### src/rtl/mio_pkg.sv
// Shared types and constants for the CPU memory/IO bus controller and its timer.
package mio_pkg;

    typedef enum logic [1:0] {
        IDLE,
        RAM,
        IO,
        DONE
    } mio_state_t;

    localparam logic [1:0] IO_IDX_GPIO  = 2'd0;
    localparam logic [1:0] IO_IDX_TIMER = 2'd1;
    localparam logic [1:0] IO_IDX_IRQ   = 2'd2;
    localparam logic [1:0] IO_IDX_NONE  = 2'd3;

    localparam logic [3:0] IO_NIB_DEF = 4'hF;

    // Request fields latched on acceptance; the word address is kept separately
    // because its width follows the RAM size parameter.
    typedef struct packed {
        logic        we;
        logic        err;
        logic [31:0] dat;
    } req_t;

endpackage

### src/rtl/mio_timer.sv
// Free-running 32-bit timer with compare and sticky interrupt; count updates every cycle.
// Compare/clear strobes take effect at the next edge; a compare hit in the same cycle as a clear wins.
module mio_timer (
    input  logic        clk,
    input  logic        reset,
    input  logic        cmp_we,
    input  logic [31:0] cmp_dat,
    input  logic        irq_clr,
    output logic [31:0] count,
    output logic        irq_pending
);

    logic [31:0] compare;

    always_ff @(posedge clk) begin
        if (reset) begin
            count       <= '0;
            compare     <= '0;
            irq_pending <= 1'b0;
        end else begin
            count <= count + 32'd1;
            if (cmp_we) begin
                compare <= cmp_dat;
            end
            // A compare of zero disables the interrupt entirely.
            if ((count == compare) && (compare != '0)) begin
                irq_pending <= 1'b1;
            end else if (irq_clr) begin
                irq_pending <= 1'b0;
            end
        end
    end

endmodule

### src/rtl/mio_bus_ctrl.sv
// CPU memory/IO bus controller: decodes to block RAM or GPIO/timer registers, ready at T+2 (IO, RAM write) or T+2+RAM_LAT (RAM read).
// CPU holds the request until MIO_ready; optional MIO_BUS_ERR_EN adds bus_err for unmapped accesses.
module mio_bus_ctrl
    import mio_pkg::*;
#(
    parameter int         RAM_AW  = 10,
    parameter int         RAM_LAT = 1,
    parameter logic [3:0] IO_NIB  = IO_NIB_DEF
) (
    input  logic              clk,
    input  logic              reset,
    input  logic              CPU_MIO,
    input  logic              mem_w,
    input  logic [31:0]       Addr_out,
    input  logic [31:0]       Data_out,
    output logic [31:0]       Data_in,
    output logic              MIO_ready,
    output logic              INT,
`ifdef MIO_BUS_ERR_EN
    output logic              bus_err,
`endif
    output logic [RAM_AW-1:0] ram_addr,
    output logic [31:0]       ram_din,
    output logic              ram_we,
    input  logic [31:0]       ram_dout,
    input  logic [15:0]       sw_in,
    output logic [15:0]       led_out
);

    mio_state_t        state;
    req_t              req;
    logic [RAM_AW-1:0] waddr;
    logic [1:0]        wait_cnt;
    logic              is_io;
    logic              req_err;
    logic              io_wr;
    logic [31:0]       io_rdata;
    logic [31:0]       tmr_count;
    logic              irq_pending;
    logic              unused_addr_bits;

    assign is_io = (Addr_out[31:28] == IO_NIB);

`ifdef MIO_BUS_ERR_EN
    assign req_err = is_io ? (Addr_out[3:2] == IO_IDX_NONE)
                           : (Addr_out[31:RAM_AW+2] != '0);
`else
    assign req_err = 1'b0;
`endif

    assign unused_addr_bits = ^{Addr_out[27:RAM_AW+2], Addr_out[1:0]};

    assign ram_addr = waddr;
    assign ram_din  = req.dat;
    assign INT      = irq_pending;
    assign io_wr    = (state == IO) && req.we && !req.err;

    mio_timer u_timer (
        .clk         (clk),
        .reset       (reset),
        .cmp_we      (io_wr && (waddr[1:0] == IO_IDX_TIMER)),
        .cmp_dat     (req.dat),
        .irq_clr     (io_wr && (waddr[1:0] == IO_IDX_IRQ)),
        .count       (tmr_count),
        .irq_pending (irq_pending)
    );

    always_comb begin
        io_rdata = '0;
        case (waddr[1:0])
            IO_IDX_GPIO:  io_rdata = {16'b0, sw_in};
            IO_IDX_TIMER: io_rdata = tmr_count;
            IO_IDX_IRQ:   io_rdata = {31'b0, irq_pending};
            default:      io_rdata = '0;
        endcase
        if (req.err) begin
            io_rdata = '0;
        end
    end

    always_ff @(posedge clk) begin
        if (reset) begin
            state     <= IDLE;
            req       <= '0;
            waddr     <= '0;
            wait_cnt  <= '0;
            Data_in   <= '0;
            MIO_ready <= 1'b0;
            ram_we    <= 1'b0;
            led_out   <= '0;
`ifdef MIO_BUS_ERR_EN
            bus_err   <= 1'b0;
`endif
        end else begin
            MIO_ready <= 1'b0;
            ram_we    <= 1'b0;
`ifdef MIO_BUS_ERR_EN
            bus_err   <= 1'b0;
`endif
            case (state)
                IDLE: begin
                    if (CPU_MIO) begin
                        req      <= '{we: mem_w, err: req_err, dat: Data_out};
                        waddr    <= Addr_out[RAM_AW+1:2];
                        wait_cnt <= '0;
                        // Faulting RAM accesses take the one-cycle IO path so they never touch the RAM.
                        if (is_io || req_err) begin
                            state <= IO;
                        end else begin
                            state  <= RAM;
                            ram_we <= mem_w;
                        end
                    end
                end
                RAM: begin
                    if (req.we) begin
                        state     <= DONE;
                        MIO_ready <= 1'b1;
                    end else if (wait_cnt == 2'(RAM_LAT)) begin
                        Data_in   <= ram_dout;
                        state     <= DONE;
                        MIO_ready <= 1'b1;
                    end else begin
                        wait_cnt <= wait_cnt + 2'd1;
                    end
                end
                IO: begin
                    if (!req.we) begin
                        Data_in <= io_rdata;
                    end
                    if (io_wr && (waddr[1:0] == IO_IDX_GPIO)) begin
                        led_out <= req.dat[15:0];
                    end
`ifdef MIO_BUS_ERR_EN
                    bus_err   <= req.err;
`endif
                    state     <= DONE;
                    MIO_ready <= 1'b1;
                end
                DONE: begin
                    state <= IDLE;
                end
                default: begin
                    state <= IDLE;
                end
            endcase
        end
    end

endmodule

### config.mk
export PLATFORM = asap7
export DESIGN_NAME = mio_bus_ctrl
export DESIGN_NICKNAME = d
export VERILOG_FILES = /design/src/rtl/mio_pkg.sv /design/src/rtl/mio_timer.sv /design/src/rtl/mio_bus_ctrl.sv
export SDC_FILE = /design/constraint.sdc
export NUM_CORES = 1
export LEC_CHECK = 0
export BUFFER_PORTS_ARGS = -buffer_cell BUFx2_ASAP7_75t_R
export CAP_MARGIN = 20
export CORE_MARGIN = 0.5
export CORE_UTILIZATION = 42
export CORNER = TC
export CTS_CLUSTER_SIZE = 12
export DETAILED_ROUTE_END_ITERATION = 12
export HOLD_SLACK_MARGIN = 15.0
export PLACE_DENSITY = 0.66
export SLEW_MARGIN = 20
export SYNTH_ARGS = -nofsm -noshare
export SYNTH_HDL_FRONTEND = slang
export SYNTH_SLANG_ARGS = --single-unit
### constraint.sdc
# times in ps, capacitances in fF
create_clock -name clk -period 410 [get_ports clk]
set_input_delay 41 -clock clk [delete_from_list [all_inputs] [get_ports clk]]
set_output_delay 41 -clock clk [all_outputs]
set_load 2 [all_outputs]
### asap7_excerpts/config.mk
# Some lines of asap7/config.mk
# The design's config.mk overrides what is set with ?=.
export DONT_USE_CELLS          = *x1p*_ASAP7* *xp*_ASAP7*
export DONT_USE_CELLS          += SDF* ICG*
export IO_PLACER_H             ?= M4
export IO_PLACER_V             ?= M5
export PLACE_DENSITY ?= 0.60
export MIN_ROUTING_LAYER       ?= M2
export MIN_CLK_ROUTING_LAYER   ?= M4
export MAX_ROUTING_LAYER       ?= M7
### asap7_excerpts/tech.lef
# Some lines of asap7/lef/asap7_tech_1x_201209.lef
LAYER M1
  TYPE ROUTING ;
  DIRECTION VERTICAL ;
  PITCH 0.036 ;
  WIDTH 0.018 ;
END M1
LAYER M2
  TYPE ROUTING ;
  DIRECTION HORIZONTAL ;
  WIDTH 0.018 ;
  PITCH 0.045 0.036 ;
END M2
LAYER M3
  TYPE ROUTING ;
  DIRECTION VERTICAL ;
  PITCH 0.036 ;
  WIDTH 0.018 ;
END M3
LAYER M4
  TYPE ROUTING ;
  DIRECTION HORIZONTAL ;
  PITCH 0.048 ;
  WIDTH 0.024 ;
END M4
LAYER M5
  TYPE ROUTING ;
  DIRECTION VERTICAL ;
  PITCH 0.048 ;
  WIDTH 0.024 ;
END M5
LAYER M6
  TYPE ROUTING ;
  DIRECTION HORIZONTAL ;
  PITCH 0.064 ;
  WIDTH 0.032 ;
END M6
LAYER M7
  TYPE ROUTING ;
  DIRECTION VERTICAL ;
  PITCH 0.064 ;
  WIDTH 0.032 ;
  TYPE ROUTING ;
  DIRECTION VERTICAL ;
END M7
# Some lines of asap7/lef/asap7sc7p5t_28_R_1x_220121a.lef
SITE asap7sc7p5t
  CLASS CORE ;
  SIZE 0.054 BY 0.270 ;
END asap7sc7p5t
### asap7_excerpts/setRC.tcl
# Some lines of asap7/setRC.tcl
# kohm/um and fF/um, for estimates until the routed wires are extracted.
set_layer_rc -layer M2 -resistance 4.62311E-02 -capacitance 1.84542E-01
set_layer_rc -layer M3 -resistance 3.63251E-02 -capacitance 1.53955E-01
set_layer_rc -layer M4 -resistance 2.03083E-02 -capacitance 1.89434E-01
set_layer_rc -layer M5 -resistance 1.93005E-02 -capacitance 1.71593E-01
set_layer_rc -layer M6 -resistance 1.18619E-02 -capacitance 1.76146E-01
set_layer_rc -layer M7 -resistance 1.25311E-02 -capacitance 1.47030E-01
set_wire_rc -signal -resistance 3.23151E-02 -capacitance 1.73323E-01
set_wire_rc -clock -resistance 5.13971E-02 -capacitance 1.44549E-01
### asap7_excerpts/cells.lib
/* Parts of the Liberty data used for synthesis and timing (excerpt, values as in the source).
   Cells: for some kinds of gate, the type with the most instances after synthesis of the first run.
   Some cells of the worst setup path after synthesis of the first run are included. Some of that
   path's arcs have their delay table, with only the index points near the path's slews and loads.
   Of an arc's conditions, only those that set its delay on the path are kept. Units and nominal
   conditions, the same in each file, are given once. Everything else is left out. */
/* asap7/lib/NLDM/asap7sc7p5t_INVBUF_RVT_TT_nldm_220122.lib.gz */
library (asap7sc7p5t_INVBUF_RVT_TT_nldm_211120) {
  delay_model : table_lookup;
  capacitive_load_unit (1,ff);
  leakage_power_unit : "1pW";
  time_unit : "1ps";
  voltage_unit : "1V";
  input_threshold_pct_fall : 50;
  input_threshold_pct_rise : 50;
  nom_temperature : 25;
  nom_voltage : 0.7;
  output_threshold_pct_fall : 50;
  output_threshold_pct_rise : 50;
  slew_lower_threshold_pct_fall : 10;
  slew_lower_threshold_pct_rise : 10;
  slew_upper_threshold_pct_fall : 90;
  slew_upper_threshold_pct_rise : 90;
  operating_conditions (PVT_0P7V_25C) {
    process : 1;
    temperature : 25;
    voltage : 0.7;
  }
  lu_table_template (delay_template_7x7_x1) {
    variable_1 : input_net_transition;
    variable_2 : total_output_net_capacitance;
  }
  cell (BUFx6f_ASAP7_75t_R) {
    area : 0.1458;
    pin (Y) {
      direction : output;
      function : "A";
      max_capacitance : 184.32;
      timing () {
        related_pin : "A";
        timing_sense : positive_unate;
        timing_type : combinational;
        cell_fall (delay_template_7x7_x1) {
          index_1 ("20, 40, 80");
          index_2 ("2.88, 5.76, 11.52, 23.04");
          values ( \
            "21.2604, 23.4789, 27.2467, 33.9522", \
            "27.2737, 29.6023, 33.501, 40.2615", \
            "35.5785, 38.1133, 42.1747, 49.1103" \
          );
        }
      }
    }
    pin (A) {
      direction : input;
      capacitance : 1.20287;
      rise_capacitance : 1.20169;
      fall_capacitance : 1.20287;
    }
  }
  cell (INVx1_ASAP7_75t_R) {
    area : 0.04374;
    leakage_power () {
      value : 51.1588;
    }
    pin (Y) {
      direction : output;
      function : "!A";
      max_capacitance : 46.08;
    }
    pin (A) {
      direction : input;
      capacitance : 0.619928;
      rise_capacitance : 0.619928;
      fall_capacitance : 0.619647;
    }
  }
}
/* asap7/lib/NLDM/asap7sc7p5t_OA_RVT_TT_nldm_211120.lib.gz */
library (asap7sc7p5t_OA_RVT_TT_nldm_211120) {
  cell (OA211x2_ASAP7_75t_R) {
    area : 0.11664;
    leakage_power () {
      value : 158.446;
    }
    pin (Y) {
      direction : output;
      function : "(A1 * B * C) + (A2 * B * C)";
      max_capacitance : 92.16;
    }
    pin (A1) {
      direction : input;
      capacitance : 0.488092;
      rise_capacitance : 0.483123;
      fall_capacitance : 0.488092;
    }
    pin (A2) {
      direction : input;
      capacitance : 0.516908;
      rise_capacitance : 0.516651;
      fall_capacitance : 0.516908;
    }
    pin (B) {
      direction : input;
      capacitance : 0.393812;
      rise_capacitance : 0.393812;
      fall_capacitance : 0.387549;
    }
    pin (C) {
      direction : input;
      capacitance : 0.404454;
      rise_capacitance : 0.404454;
      fall_capacitance : 0.395856;
    }
  }
}
/* asap7/lib/NLDM/asap7sc7p5t_SEQ_RVT_TT_nldm_220123.lib */
library (asap7sc7p5t_SEQ_RVT_TT_nldm_220123) {
  lu_table_template (delay_template_7x7) {
    variable_1 : input_net_transition;
    variable_2 : total_output_net_capacitance;
  }
  cell (DFFHQNx1_ASAP7_75t_R) {
    area : 0.2916;
    leakage_power () {
      value : 229.737;
    }
    pin (QN) {
      direction : output;
      function : "IQN";
      max_capacitance : 46.08;
      timing () {
        related_pin : "CLK";
        timing_sense : non_unate;
        timing_type : rising_edge;
        cell_fall (delay_template_7x7) {
          index_1 ("5, 10, 20");
          index_2 ("2.88, 5.76");
          values ( \
            "58.9449, 71.3712", \
            "60.6831, 73.1098", \
            "63.9543, 76.3841" \
          );
        }
      }
    }
    pin (CLK) {
      direction : input;
      capacitance : 0.474736;
      rise_capacitance : 0.474467;
      fall_capacitance : 0.474736;
    }
    pin (D) {
      direction : input;
      capacitance : 0.558822;
      rise_capacitance : 0.558822;
      fall_capacitance : 0.555706;
    }
    ff (IQN,IQNN) {
      clocked_on : "CLK";
      next_state : "!D";
    }
  }
}
/* asap7/lib/NLDM/asap7sc7p5t_SIMPLE_RVT_TT_nldm_211120.lib.gz */
library (asap7sc7p5t_SIMPLE_RVT_TT_nldm_211120) {
  lu_table_template (delay_template_7x7_x1) {
    variable_1 : input_net_transition;
    variable_2 : total_output_net_capacitance;
  }
  cell (AND2x2_ASAP7_75t_R) {
    area : 0.08748;
    pin (Y) {
      direction : output;
      function : "(A * B)";
      max_capacitance : 92.16;
      timing () {
        related_pin : "B";
        timing_sense : positive_unate;
        timing_type : combinational;
        cell_rise (delay_template_7x7_x1) {
          index_1 ("5, 10, 20");
          index_2 ("1.44, 2.88, 5.76");
          values ( \
            "19.3874, 22.9997, 29.2926", \
            "21.042, 24.6474, 30.9179", \
            "24.0901, 27.6689, 33.958" \
          );
        }
      }
    }
    pin (A) {
      direction : input;
      capacitance : 0.483326;
      rise_capacitance : 0.483326;
      fall_capacitance : 0.470103;
    }
    pin (B) {
      direction : input;
      capacitance : 0.526322;
      rise_capacitance : 0.526025;
      fall_capacitance : 0.526322;
    }
  }
  cell (NAND2x1_ASAP7_75t_R) {
    area : 0.08748;
    leakage_power () {
      value : 91.2355;
    }
    pin (Y) {
      direction : output;
      function : "(!A) + (!B)";
      max_capacitance : 46.08;
    }
    pin (A) {
      direction : input;
      capacitance : 0.990183;
      rise_capacitance : 0.990183;
      fall_capacitance : 0.953971;
    }
    pin (B) {
      direction : input;
      capacitance : 0.990331;
      rise_capacitance : 0.988843;
      fall_capacitance : 0.990331;
    }
  }
  cell (OR4x2_ASAP7_75t_R) {
    area : 0.11664;
    pin (Y) {
      direction : output;
      function : "(A) + (B) + (C) + (D)";
      max_capacitance : 92.16;
      timing () {
        related_pin : "B";
        timing_sense : positive_unate;
        timing_type : combinational;
        cell_fall (delay_template_7x7_x1) {
          index_1 ("10, 20");
          index_2 ("1.44, 2.88, 5.76");
          values ( \
            "44.1778, 48.8869, 56.2745", \
            "46.3221, 51.0314, 58.4394" \
          );
        }
      }
    }
    pin (A) {
      direction : input;
      capacitance : 0.594252;
      rise_capacitance : 0.594252;
      fall_capacitance : 0.593237;
    }
    pin (B) {
      direction : input;
      capacitance : 0.551577;
      rise_capacitance : 0.539858;
      fall_capacitance : 0.551577;
    }
    pin (C) {
      direction : input;
      capacitance : 0.548324;
      rise_capacitance : 0.536945;
      fall_capacitance : 0.548324;
    }
    pin (D) {
      direction : input;
      capacitance : 0.565738;
      rise_capacitance : 0.553435;
      fall_capacitance : 0.565738;
    }
  }
  cell (OR5x1_ASAP7_75t_R) {
    area : 0.11664;
    pin (Y) {
      direction : output;
      function : "(A) + (B) + (C) + (D) + (E)";
      max_capacitance : 46.08;
      timing () {
        related_pin : "D";
        timing_sense : positive_unate;
        timing_type : combinational;
        cell_fall (delay_template_7x7_x1) {
          index_1 ("10, 20, 40, 80");
          index_2 ("0.72, 1.44");
          values ( \
            "45.8259, 50.3696", \
            "47.8468, 52.3726", \
            "51.3961, 55.9351", \
            "56.8545, 61.5112" \
          );
        }
      }
    }
    pin (A) {
      direction : input;
      capacitance : 0.516661;
      rise_capacitance : 0.516661;
      fall_capacitance : 0.515297;
    }
    pin (B) {
      direction : input;
      capacitance : 0.469667;
      rise_capacitance : 0.458156;
      fall_capacitance : 0.469667;
    }
    pin (C) {
      direction : input;
      capacitance : 0.468006;
      rise_capacitance : 0.456165;
      fall_capacitance : 0.468006;
    }
    pin (D) {
      direction : input;
      capacitance : 0.468636;
      rise_capacitance : 0.457041;
      fall_capacitance : 0.468636;
    }
    pin (E) {
      direction : input;
      capacitance : 0.505944;
      rise_capacitance : 0.493509;
      fall_capacitance : 0.505944;
    }
  }
  cell (XOR2x2_ASAP7_75t_R) {
    area : 0.16038;
    pin (Y) {
      direction : output;
      function : "(A * !B) + (!A * B)";
      max_capacitance : 92.16;
      timing () {
        related_pin : "B";
        timing_sense : negative_unate;
        timing_type : combinational;
        when : "A";
        cell_rise (delay_template_7x7_x1) {
          index_1 ("20, 40, 80");
          index_2 ("1.44, 2.88");
          values ( \
            "37.7394, 41.5295", \
            "43.6157, 47.4716", \
            "52.0016, 55.7896" \
          );
        }
      }
    }
    pin (A) {
      direction : input;
      capacitance : 0.920837;
      rise_capacitance : 0.839147;
      fall_capacitance : 0.920837;
    }
    pin (B) {
      direction : input;
      capacitance : 0.972031;
      rise_capacitance : 0.972031;
      fall_capacitance : 0.964337;
    }
  }
}
# Cells and area after synthesis of the first run, for the excerpt's cell types

Cells by type:

| cell             | number | area (sq um) |
|---|---|---|
| DFFHQNx1         | 162    | 47.239 |
| OA211x2          | 128    | 14.930 |
| NAND2x1          | 114    | 9.973 |
| INVx1            | 108    | 4.724 |
| XOR2x2           | 38     | 6.094 |
| AND2x2           | 14     | 1.225 |
| OR5x1            | 10     | 1.166 |
| BUFx6f           | 4      | 0.583 |
| OR4x2            | 2      | 0.233 |
| other types (18) | 257    | 24.903 |
| all cells        | 837    | 111.070 |

# Worst setup path after synthesis of the first run, arc by arc

Ideal clock, no wire load.

Kind: register to register
Clock arrival at the launching flip-flop: 0.0 ps

Arcs:

| cell     | timing arc | edges        | input slew (ps) | load (fF) | cell delay (ps) | output arrival (ps) |
|---|---|---|---|---|---|---|
| DFFHQNx1 | CLK to QN  | rise to fall | 0.0             | 4.41      | 63.8            | 63.8 |
| OR5x1    | D to Y     | fall to fall | 44.6            | 1.20      | 55.1            | 118.9 |
| BUFx6f   | A to Y     | fall to fall | 20.2            | 5.12      | 23.0            | 141.9 |
| OR5x1    | D to Y     | fall to fall | 10.7            | 1.20      | 49.0            | 190.9 |
| BUFx6f   | A to Y     | fall to fall | 20.1            | 5.81      | 23.5            | 214.5 |
| OR4x2    | B to Y     | fall to fall | 11.4            | 2.46      | 47.8            | 262.3 |
| XOR2x2   | B to Y     | fall to rise | 21.1            | 0.53      | 35.7            | 297.9 |
| AND2x2   | B to Y     | rise to rise | 9.4             | 0.56      | 18.6            | 316.6 |

Arrival: 316.6 ps
Required time: 392.8 ps
Slack: 76.2 ps

==> flow_metrics.tcl, run 1 <==
set metrics [dict create \
    outcome "finished, final reports clean" \
    wl_per_cell_um 1.89 \
    cts_htree_levels 4 \
    synth_cell_types 27 \
    core.rowCount 60 \
    switching_share_pct 28.4 \
    pin_count 209 \
    final_nets 1214 \
    die-area_um2 298 \
    max-slew-margin-rel_pct 55.0 \
    ys.flop_type "DFFHQNx1" \
    yosys.area.top_type_share_pct 42.5 \
    fin_crit_ps 345 \
    fp.dieW_um 17.3 \
    postSynthCellCount 837 \
    pwr-share-clk_pct 37.4 \
    startpoint_type "flip-flop" \
    portBuffers 190 \
    core-area_um2 262 \
    clk_pin_slew_ps 18 \
    post-route-period-util_pct 84.1 \
    clock.fmax_mhz 2900 \
    gp_congestion 0.557 \
    final_max_slew_viol_count 0 \
    path_class "flip-flop to flip-flop" \
    drc 0 \
    start_util_pct 42.3 \
    place_ws_ps 63.8 \
    powerDensity_nw_per_um2 8870 \
    post-route-worst-setup-slack_ps 65.2 \
    num_vias 8265 \
    cell_internal_pwr_uw 884 \
    ys_seq_area_share_pct 42.5 \
    use_m3_pct 16.9 \
    setup_viol 0 \
    globalRoute.totalOverflow 0 \
    finalSetupTns_ps 0 \
    clock-skew-final_ps 6.12 \
    synth_commonest_cells "DFFHQNx1 (162), OA211x2 (128), NAND2x1 (114)" \
    grt_use_m4_pct 3.01 \
    firstDrtPassIters 4 \
    syn2layout_area_growth_pct 25.4 \
    drive_gt1_share_pct 51.9 \
    synth.cell_area_um2 111 \
    drt-initial-drc-count 188 \
    worstPathMaxFanout 11 \
    post_cts.repair.setup_buffers 0 \
    arrival_ps 415 \
    drt-vias-per-instance 6.71 \
    synth_area_per_cell_um2 0.133 \
    hold_viol 0 \
    grt_max_degree 76 \
    cts.sinks 162 \
    diodes 0 \
    die_y_um 17.3 \
    synthTopCellsByArea "DFFHQNx1 (43%), OA211x2 (13%), NAND2x1 (9.0%), BUFx2 (6.2%), XOR2x2 (5.5%)" \
    yosys.area.top_type "DFFHQNx1" \
    cts_tree "built" \
    peakVddDrop_v 0.00314 \
    comb_power_share_pct 18.8 \
    totalWireLength_um 2330 \
    synth_most_common_cell "DFFHQNx1" \
    worst_slew_pin_slew_ps 144 \
    synth-async-reset-ratio_pct 0 \
    clockBufferDepth 2 \
    grt.busiest_layer "M2" \
    grt_pass1_wl_um 3610 \
    yosysWarningCount 1 \
    final_antenna_net_count 0 \
    numCtsBuffers 17 \
    grt_util_m2_pct 23.5 \
    sequentialPowerShare_pct 43.9 \
    root_buffer "BUFx4" \
    grtUsageTotal_pct 9.27 \
    holdCritPathClass "primary input to flip-flop" \
    drv_cap 0 \
    ys_ff_latch 162 \
    clk-insertion-delay-late_ps 86 \
    synth_fp_nets 953 \
    dp_hpwl_um 1620 \
    leakage_uw 0.131 \
    endpoint_kind "flip-flop" \
    grt_setup_unrepaired "false" \
    switchingPower_uw 351 \
    grt_pass1_vias 7452 \
    crit_required_ps 480 \
]
[logic make-up (layout without fill, tap and decap cells)]
family          Yosys count  count (layout)  share of synthesized area, %
compound gates          212             212                          22.9
flops                   162             162                          42.5
simple gates            217             217                          17.9
xor+xnor                 40              40                          5.78
buf+inv                 206             480                          10.9
[power by group through the flow]
stage	Clock [uW]	Sequential [uW]	Combinational, uW
2_1_floorplan	0	555	166
3_3_place_gp	0	559	210
3_5_place_dp	0	559	210
4_1_cts	466	543	231
5_1_grt	480	544	244
6_report	462	542	232
[final timing paths]
check	endpoint	from	slack, ps	depth (start not counted)
min reg2reg	Data_in[31]$_SDFFE_PP0P_	Data_in[31]$_SDFFE_PP0P_	58	1
min	MIO_ready$_SDFF_PP0_	reset	15	3
max reg2reg	u_timer.count[24]$_SDFF_PP0_	u_timer.count[2]$_SDFF_PP0_	65	5
max	u_timer.count[24]$_SDFF_PP0_	u_timer.count[2]$_SDFF_PP0_	65	5
[sequential cells by signal, summed over array words and instances (netlist names)]
name / cells
state: 2
u_timer.irq_pending: 1
u_timer.compare: 32
wait_cnt: 2
u_timer.count: 32
ram_din: 32
led_out: 16
MIO_ready: 1
req: 1
Data_in: 32
ram_addr: 10
ram_we: 1
[timing repair]
action / in CTS / in global routing
hold endpoints to repair: 77 / 12
resized for setup: 0 / 0
hold buffers: 123 / 12
[cell type report]
cell class	count	area, um^2
inverter	108	4.75
timing repair buffer	340	25.3
clock inverter	12	2.49
tap	120	3.50
multi-input combinational	469	51.7
clock buffer	20	4.36
sequential	162	47.2
fill	1329	123
[worst max-delay path, cell delays in order, from the launching register on]
cell and delay (ps):
DFFHQNx1 71, OR5x1 76, OR5x1 62, OR3x1 65, OAI21x1 25, AND3x2 30
[routing by layer]
| metal | wire [um] | up-vias |
|---|---|---|
| M1 | - | 3348 |
| M2 | 1020 | 4382 |
| M3 | 1060 | 433 |
| M4 | 183 | 102 |
| M5 | 60 | 0 |
| M6 | 0 | 0 |
| M7 | 0 | - |
[metrics by stage]
stage	cell area [um^2]	power, uW	std cells	utilization, %	hold WS [ps]
after floorplan	111	721	837	-	53.4
after global placement	123	769	1064	46.7	58.4
after detailed placement	123	770	1064	46.7	58.0
after CTS	138	1240	1219	52.8	15.1
after global routing	139	1270	1231	53.1	15.0
final	139	1240	1231	53.1	15.5
[cells in the final DEF, fill, tap and decap left out, types with 2 or more instances in the layout]
master,count
CKINVDCx5p33,3
NAND2x1,114
XOR2x2,38
AO21x1,21
AND5x1,4
AO221x1,16
INVx8,2
OA21x2,9
OA211x2,128
BUFx6f,3
AOI211x1,16
OR5x2,2
AND3x2,4
BUFx24,2
AOI21x1,3
OR5x1,10
OR4x2,2
NOR2x1,17
BUFx2,325
BUFx10,17
OR4x1,11
OR2x2,5
XNOR2x2,2
DFFHQNx1,162
INVx6,4
INVx1,107
AND3x1,15
AND4x1,8
BUFx3,11
OAI21x1,18
OR3x1,11
AND2x2,14
No activity file was read; power rests on OpenSTA's default activity.
==> run 2, diff against run 1 <==
PLACE_DENSITY = 0.69   (was 0.66)
clock period = 298 ps   (was 410 ps; I/O delays follow)
==> flow_metrics.tcl, run 2 (same netlist as run 1, synthesis figures left out) <==
set metrics [dict create \
    outcome "finished, final reports clean" \
    core-area_um2 262 \
    whs_endpoint "state[1]$_SDFFE_PP0P_" \
    final_util_pct 55.8 \
    grt_max_degree 48 \
    drt-vias-per-instance 6.66 \
    clock-skew-final_ps 6.77 \
    syn2layout_area_growth_pct 31.8 \
    totalWireLength_um 2460 \
    globalRoute.totalOverflow 0 \
    r2r-end "Data_in[24]$_SDFFE_PP0P_" \
    wl_per_cell_um 1.87 \
    post_cts.repair.setup_buffers 0 \
    worst_slew_pin_slew_ps 121 \
    leakage_uw 0.144 \
    clockBufferDepth 2 \
    reg2regPathDepth 5 \
    layout_common_cells "BUFx2 (379), DFFHQNx1 (162), OA211x2 (128), NAND2x1 (114), INVx1 (107)" \
    holdCritPathClass "primary input to flip-flop" \
    cpPeakStageDelay_ps 72 \
    dp_hpwl_um 1690 \
    hold_slack_ps 18.1 \
    drc 0 \
    root_buffer "BUFx4" \
    die-area_um2 298 \
    top_layer "M5" \
    path_class "flip-flop to flip-flop" \
    ff_latch_area_um2 47.2 \
    core.rowCount 60 \
    holdPathStages 5 \
    drv_cap 0 \
    start_util_pct 42.3 \
    max-slew-margin-rel_pct 62.0 \
    post-route-period-util_pct 98.5 \
    dr_wl_m3_um 1150 \
    clk-insertion-delay-late_ps 87 \
    setup_viol 0 \
    final_common_cell "BUFx2" \
    cts_htree_levels 4 \
    fillers 1310 \
    crit_required_ps 364 \
    grtUsageTotal_pct 9.87 \
    final_max_slew_viol_count 0 \
    diodes 0 \
    clk_pin_slew_ps 17 \
    grt_pass1_wl_um 3870 \
    numCtsBuffers 17 \
    final_antenna_net_count 0 \
    drive_gt1_share_pct 55.5 \
    fin_crit_ps 294 \
    grt_setup_unrepaired "false" \
    wl_m2_um 1040 \
    portBuffers 190 \
    num_vias 8788 \
    pin_count 209 \
    regToRegSetupSlack_ps 4 \
    fp.dieW_um 17.3 \
    grt_pass1_vias 8048 \
    drt-initial-drc-count 189 \
    peakVddDrop_v 0.00445 \
    final_nets 1303 \
    multi_input_area_um2 51.8 \
    cts_tree "built" \
    cpMaxStageDelayCell "DFFHQNx1" \
    cts.sinks 162 \
    powerDensity_nw_per_um2 12000 \
    worstPathMaxFanout 17 \
    m4_length_um 222 \
    arrival_ps 360 \
    die_y_um 17.3 \
    r2r-start "state[0]$_SDFFE_PP0P_" \
    hold_viol 0 \
    endpoint_kind "flip-flop" \
    hp-start "Addr_out[29]" \
    startpoint_type "flip-flop" \
    cp-startpoint "state[0]$_SDFFE_PP0P_" \
    finalSetupTns_ps 0 \
    gp_congestion 0.558 \
    clock.fmax_mhz 3410 \
    cp_cell_sequence "INVx1 > AND4x1 > OAI21x1 > BUFx4f > AOI211x1" \
    firstDrtPassIters 4 \
]
==> run 2: critical path, delay by kind of cell (launching register included) <==
kind,cells,cell delay (ps)
buffers and inverters,2,81
AO/OA/AOI/OAI,2,65
flip-flops,1,72
AND/OR/NAND/NOR,1,47
==> run 2: worst max-delay path by stage <==
stage / end / slack (ps) / cells after the start
3_3_place_gp: u_timer.count[25]$_SDFF_PP0_ / 6 / 5
3_5_place_dp: u_timer.count[25]$_SDFF_PP0_ / 4 / 5
2_1_floorplan: u_timer.count[25]$_SDFF_PP0_ / -36 / 7
6_report: Data_in[24]$_SDFFE_PP0P_ / 4 / 5
5_1_grt: Data_in[29]$_SDFFE_PP0P_ / 0.04 / 5
4_1_cts: u_timer.count[25]$_SDFF_PP0_ / 5 / 5
==> run 2: final cells by class <==
type	count	area share, %
clock buffers	24	3.67
clock inverters	8	0.867
inverters	108	3.25
multi-input cells	470	35.4
flip-flops and latches	162	32.3
well taps	120	2.39
repair buffers	428	22.2
==> run 2: stage by stage <==
stage	setup slack [ps]	cells	total power (uW)	cell area [um^2]
finish	4.38	1320	1760	146
global route	0.0401	1320	1810	146
CTS	5.28	1316	1770	146
detailed placement	3.85	1099	1060	126
global placement	6.31	1099	1060	126
floorplan	-35.8	837	992	111
==> run 2: repair_timing <==
action                     in CTS  in global routing
setup endpoints to repair       0                 11
hold buffers                  185                  3
hold endpoints to repair       82                  3
resized for setup               0                  1
==> run 2: per-layer routing <==
layer  track usage (%)  vias up
M1                   -     3528
M2                24.5     4648
M3                18.8      509
M4                2.84      103
M5                2.37        0
M6                   0        0
M7                   0        -
==> run 2: power by group <==
part | internal [uW] | switching (uW) | total, uW | leakage, uW
Sequential | 717 | 29.7 | 746 | 0.0359
Combinational | 183 | 167 | 350 | 0.0987
Clock | 397 | 271 | 667 | 0.00923
==> run 3, diff against run 2 <==
CELL_PAD_IN_SITES_DETAIL_PLACEMENT = 0   (was default)
CELL_PAD_IN_SITES_GLOBAL_PLACEMENT = 1   (was default)
CORE_UTILIZATION = 38   (was 42)
PLACE_DENSITY = default   (was 0.69)
PLACE_DENSITY_LB_ADDON = 0.1   (was default)
REMOVE_ABC_BUFFERS = 1   (was default)
==> flow_metrics.tcl, run 3 (same netlist as run 1, synthesis figures left out) <==
set metrics [dict create \
    clockBufferDepth 2 \
    clk-insertion-delay-late_ps 85 \
    fin_crit_ps 290 \
    die-area_um2 327 \
    worstPathMaxFanout 4 \
    stdcell_count 1341 \
    die_y_um 18.1 \
    grt_pass1_wl_um 3950 \
    fillers 1584 \
    core.rowCount 63 \
    max-slew-margin-rel_pct 60.8 \
    hold_viol 0 \
    place_ws_ps -3.26 \
    startpoint_type "flip-flop" \
    start_util_pct 38.4 \
    drt-initial-drc-count 122 \
    firstDrtPassIters 4 \
    grt_pass1_vias 8255 \
    grt_max_degree 76 \
    outcome "finished, final reports clean" \
    clock-skew-final_ps 6.90 \
    drive_gt1_share_pct 56.0 \
    diodes 0 \
    drv_cap 0 \
    post-route-worst-setup-slack_ps 7.66 \
    portBuffers 190 \
    drc 0 \
    clock.fmax_mhz 3440 \
    powerDensity_nw_per_um2 11900 \
    cts_htree_levels 4 \
    path_class "flip-flop to flip-flop" \
    pin_count 209 \
    fp.dieW_um 18.1 \
    arrival_ps 361 \
    gp_congestion 0.554 \
    final_nets 1318 \
    layout_common_cells "BUFx2 (385), DFFHQNx1 (162), OA211x2 (128), NAND2x1 (114), INVx1 (107)" \
    endpoint_kind "flip-flop" \
    core-area_um2 289 \
    peakVddDrop_v 0.00355 \
    holdCritPathClass "primary input to flip-flop" \
    cts.sinks 162 \
    clk_pin_slew_ps 20 \
    leakage_uw 0.146 \
    final_common_cell "BUFx2" \
    place_inst 1111 \
    syn2layout_area_growth_pct 33.0 \
    numCtsBuffers 17 \
    dp_hpwl_um 1750 \
    post-route-period-util_pct 97.4 \
    crit_required_ps 369 \
    final_max_slew_viol_count 0 \
    totalWireLength_um 2520 \
    worst_slew_pin_slew_ps 125 \
    root_buffer "BUFx4" \
    grt_setup_unrepaired "false" \
    num_vias 8686 \
    setup_viol 0 \
    final_antenna_net_count 0 \
    grtUsageTotal_pct 9.45 \
    cts_tree "built" \
    drt-vias-per-instance 6.48 \
    cts_resized 0 \
    wl_per_cell_um 1.88 \
    globalRoute.totalOverflow 0 \
]
[run 3: worst paths after layout]
check	startpoint	endpoint	slack [ps]	depth (start not counted)
max	u_timer.count[0]$_SDFF_PP0_	u_timer.count[29]$_SDFF_PP0_	8	6
min	Addr_out[28]	ram_we$_SDFF_PP0_	18	5
max reg2reg	u_timer.count[0]$_SDFF_PP0_	u_timer.count[29]$_SDFF_PP0_	8	6
min reg2reg	Data_in[16]$_SDFFE_PP0P_	Data_in[16]$_SDFFE_PP0P_	58	1
[run 3: what timing repair did]
action	CTS	global route
endpoints found under the setup margin	1	2
setup buffers	1	2
hold buffers	189	5
pin swaps	1	2
gates cloned	0	1
hold endpoints to repair	80	5
[run 3: final cells by class]
| cell class | instances | area (um^2) | share of cell area [%] |
|---|---|---|---|
| clock buffers | 23 | 5.07 | 3.44 |
| multi-input cells | 470 | 51.8 | 35.1 |
| repair buffers | 443 | 33.9 | 22.9 |
| well taps | 126 | 3.67 | 2.49 |
| inverters | 108 | 4.75 | 3.22 |
| flip-flops and latches | 162 | 47.2 | 32.0 |
| clock inverters | 9 | 1.34 | 0.908 |
[run 3: worst max-delay path: stages, from the launching register on]
cell	delay, ps
DFFHQNx1	55
OR5x1	56
BUFx3	26
OR4x1	42
OR3x1	41
XOR2x2	38
AND2x2	19
[run 3: through the flow]
| stage | total power (uW) | hold WS, ps | utilization [%] | TNS [ps] | area [um^2] |
|---|---|---|---|---|---|
| floorplan | 965 | 24.5 | - | -15708 | 104 |
| global placement | 1070 | 58.3 | 43.8 | -2.72 | 127 |
| detailed placement | 1070 | 57.8 | 43.8 | -3.26 | 127 |
| CTS | 1760 | 15.8 | 50.8 | 0 | 147 |
| global route | 1800 | 15.2 | 51.1 | 0 | 148 |
| finish | 1750 | 17.8 | 51.1 | 0 | 148 |
[run 3: per-layer routing]
layer  GRT usage, %  wire (um)  vias to the layer above
M7                0          0                        -
M6                0          0                        0
M5             2.03         55                        2
M4             2.53        173                       96
M3             17.9       1150                      391
M2             23.8       1140                     4639
M1                -          -                     3558
[run 3: where the power goes]
part           switching [uW]  leakage, uW  internal (uW)
Sequential               26.8       0.0359            716
Clock                     273      0.00884            376
Combinational             170        0.101            189
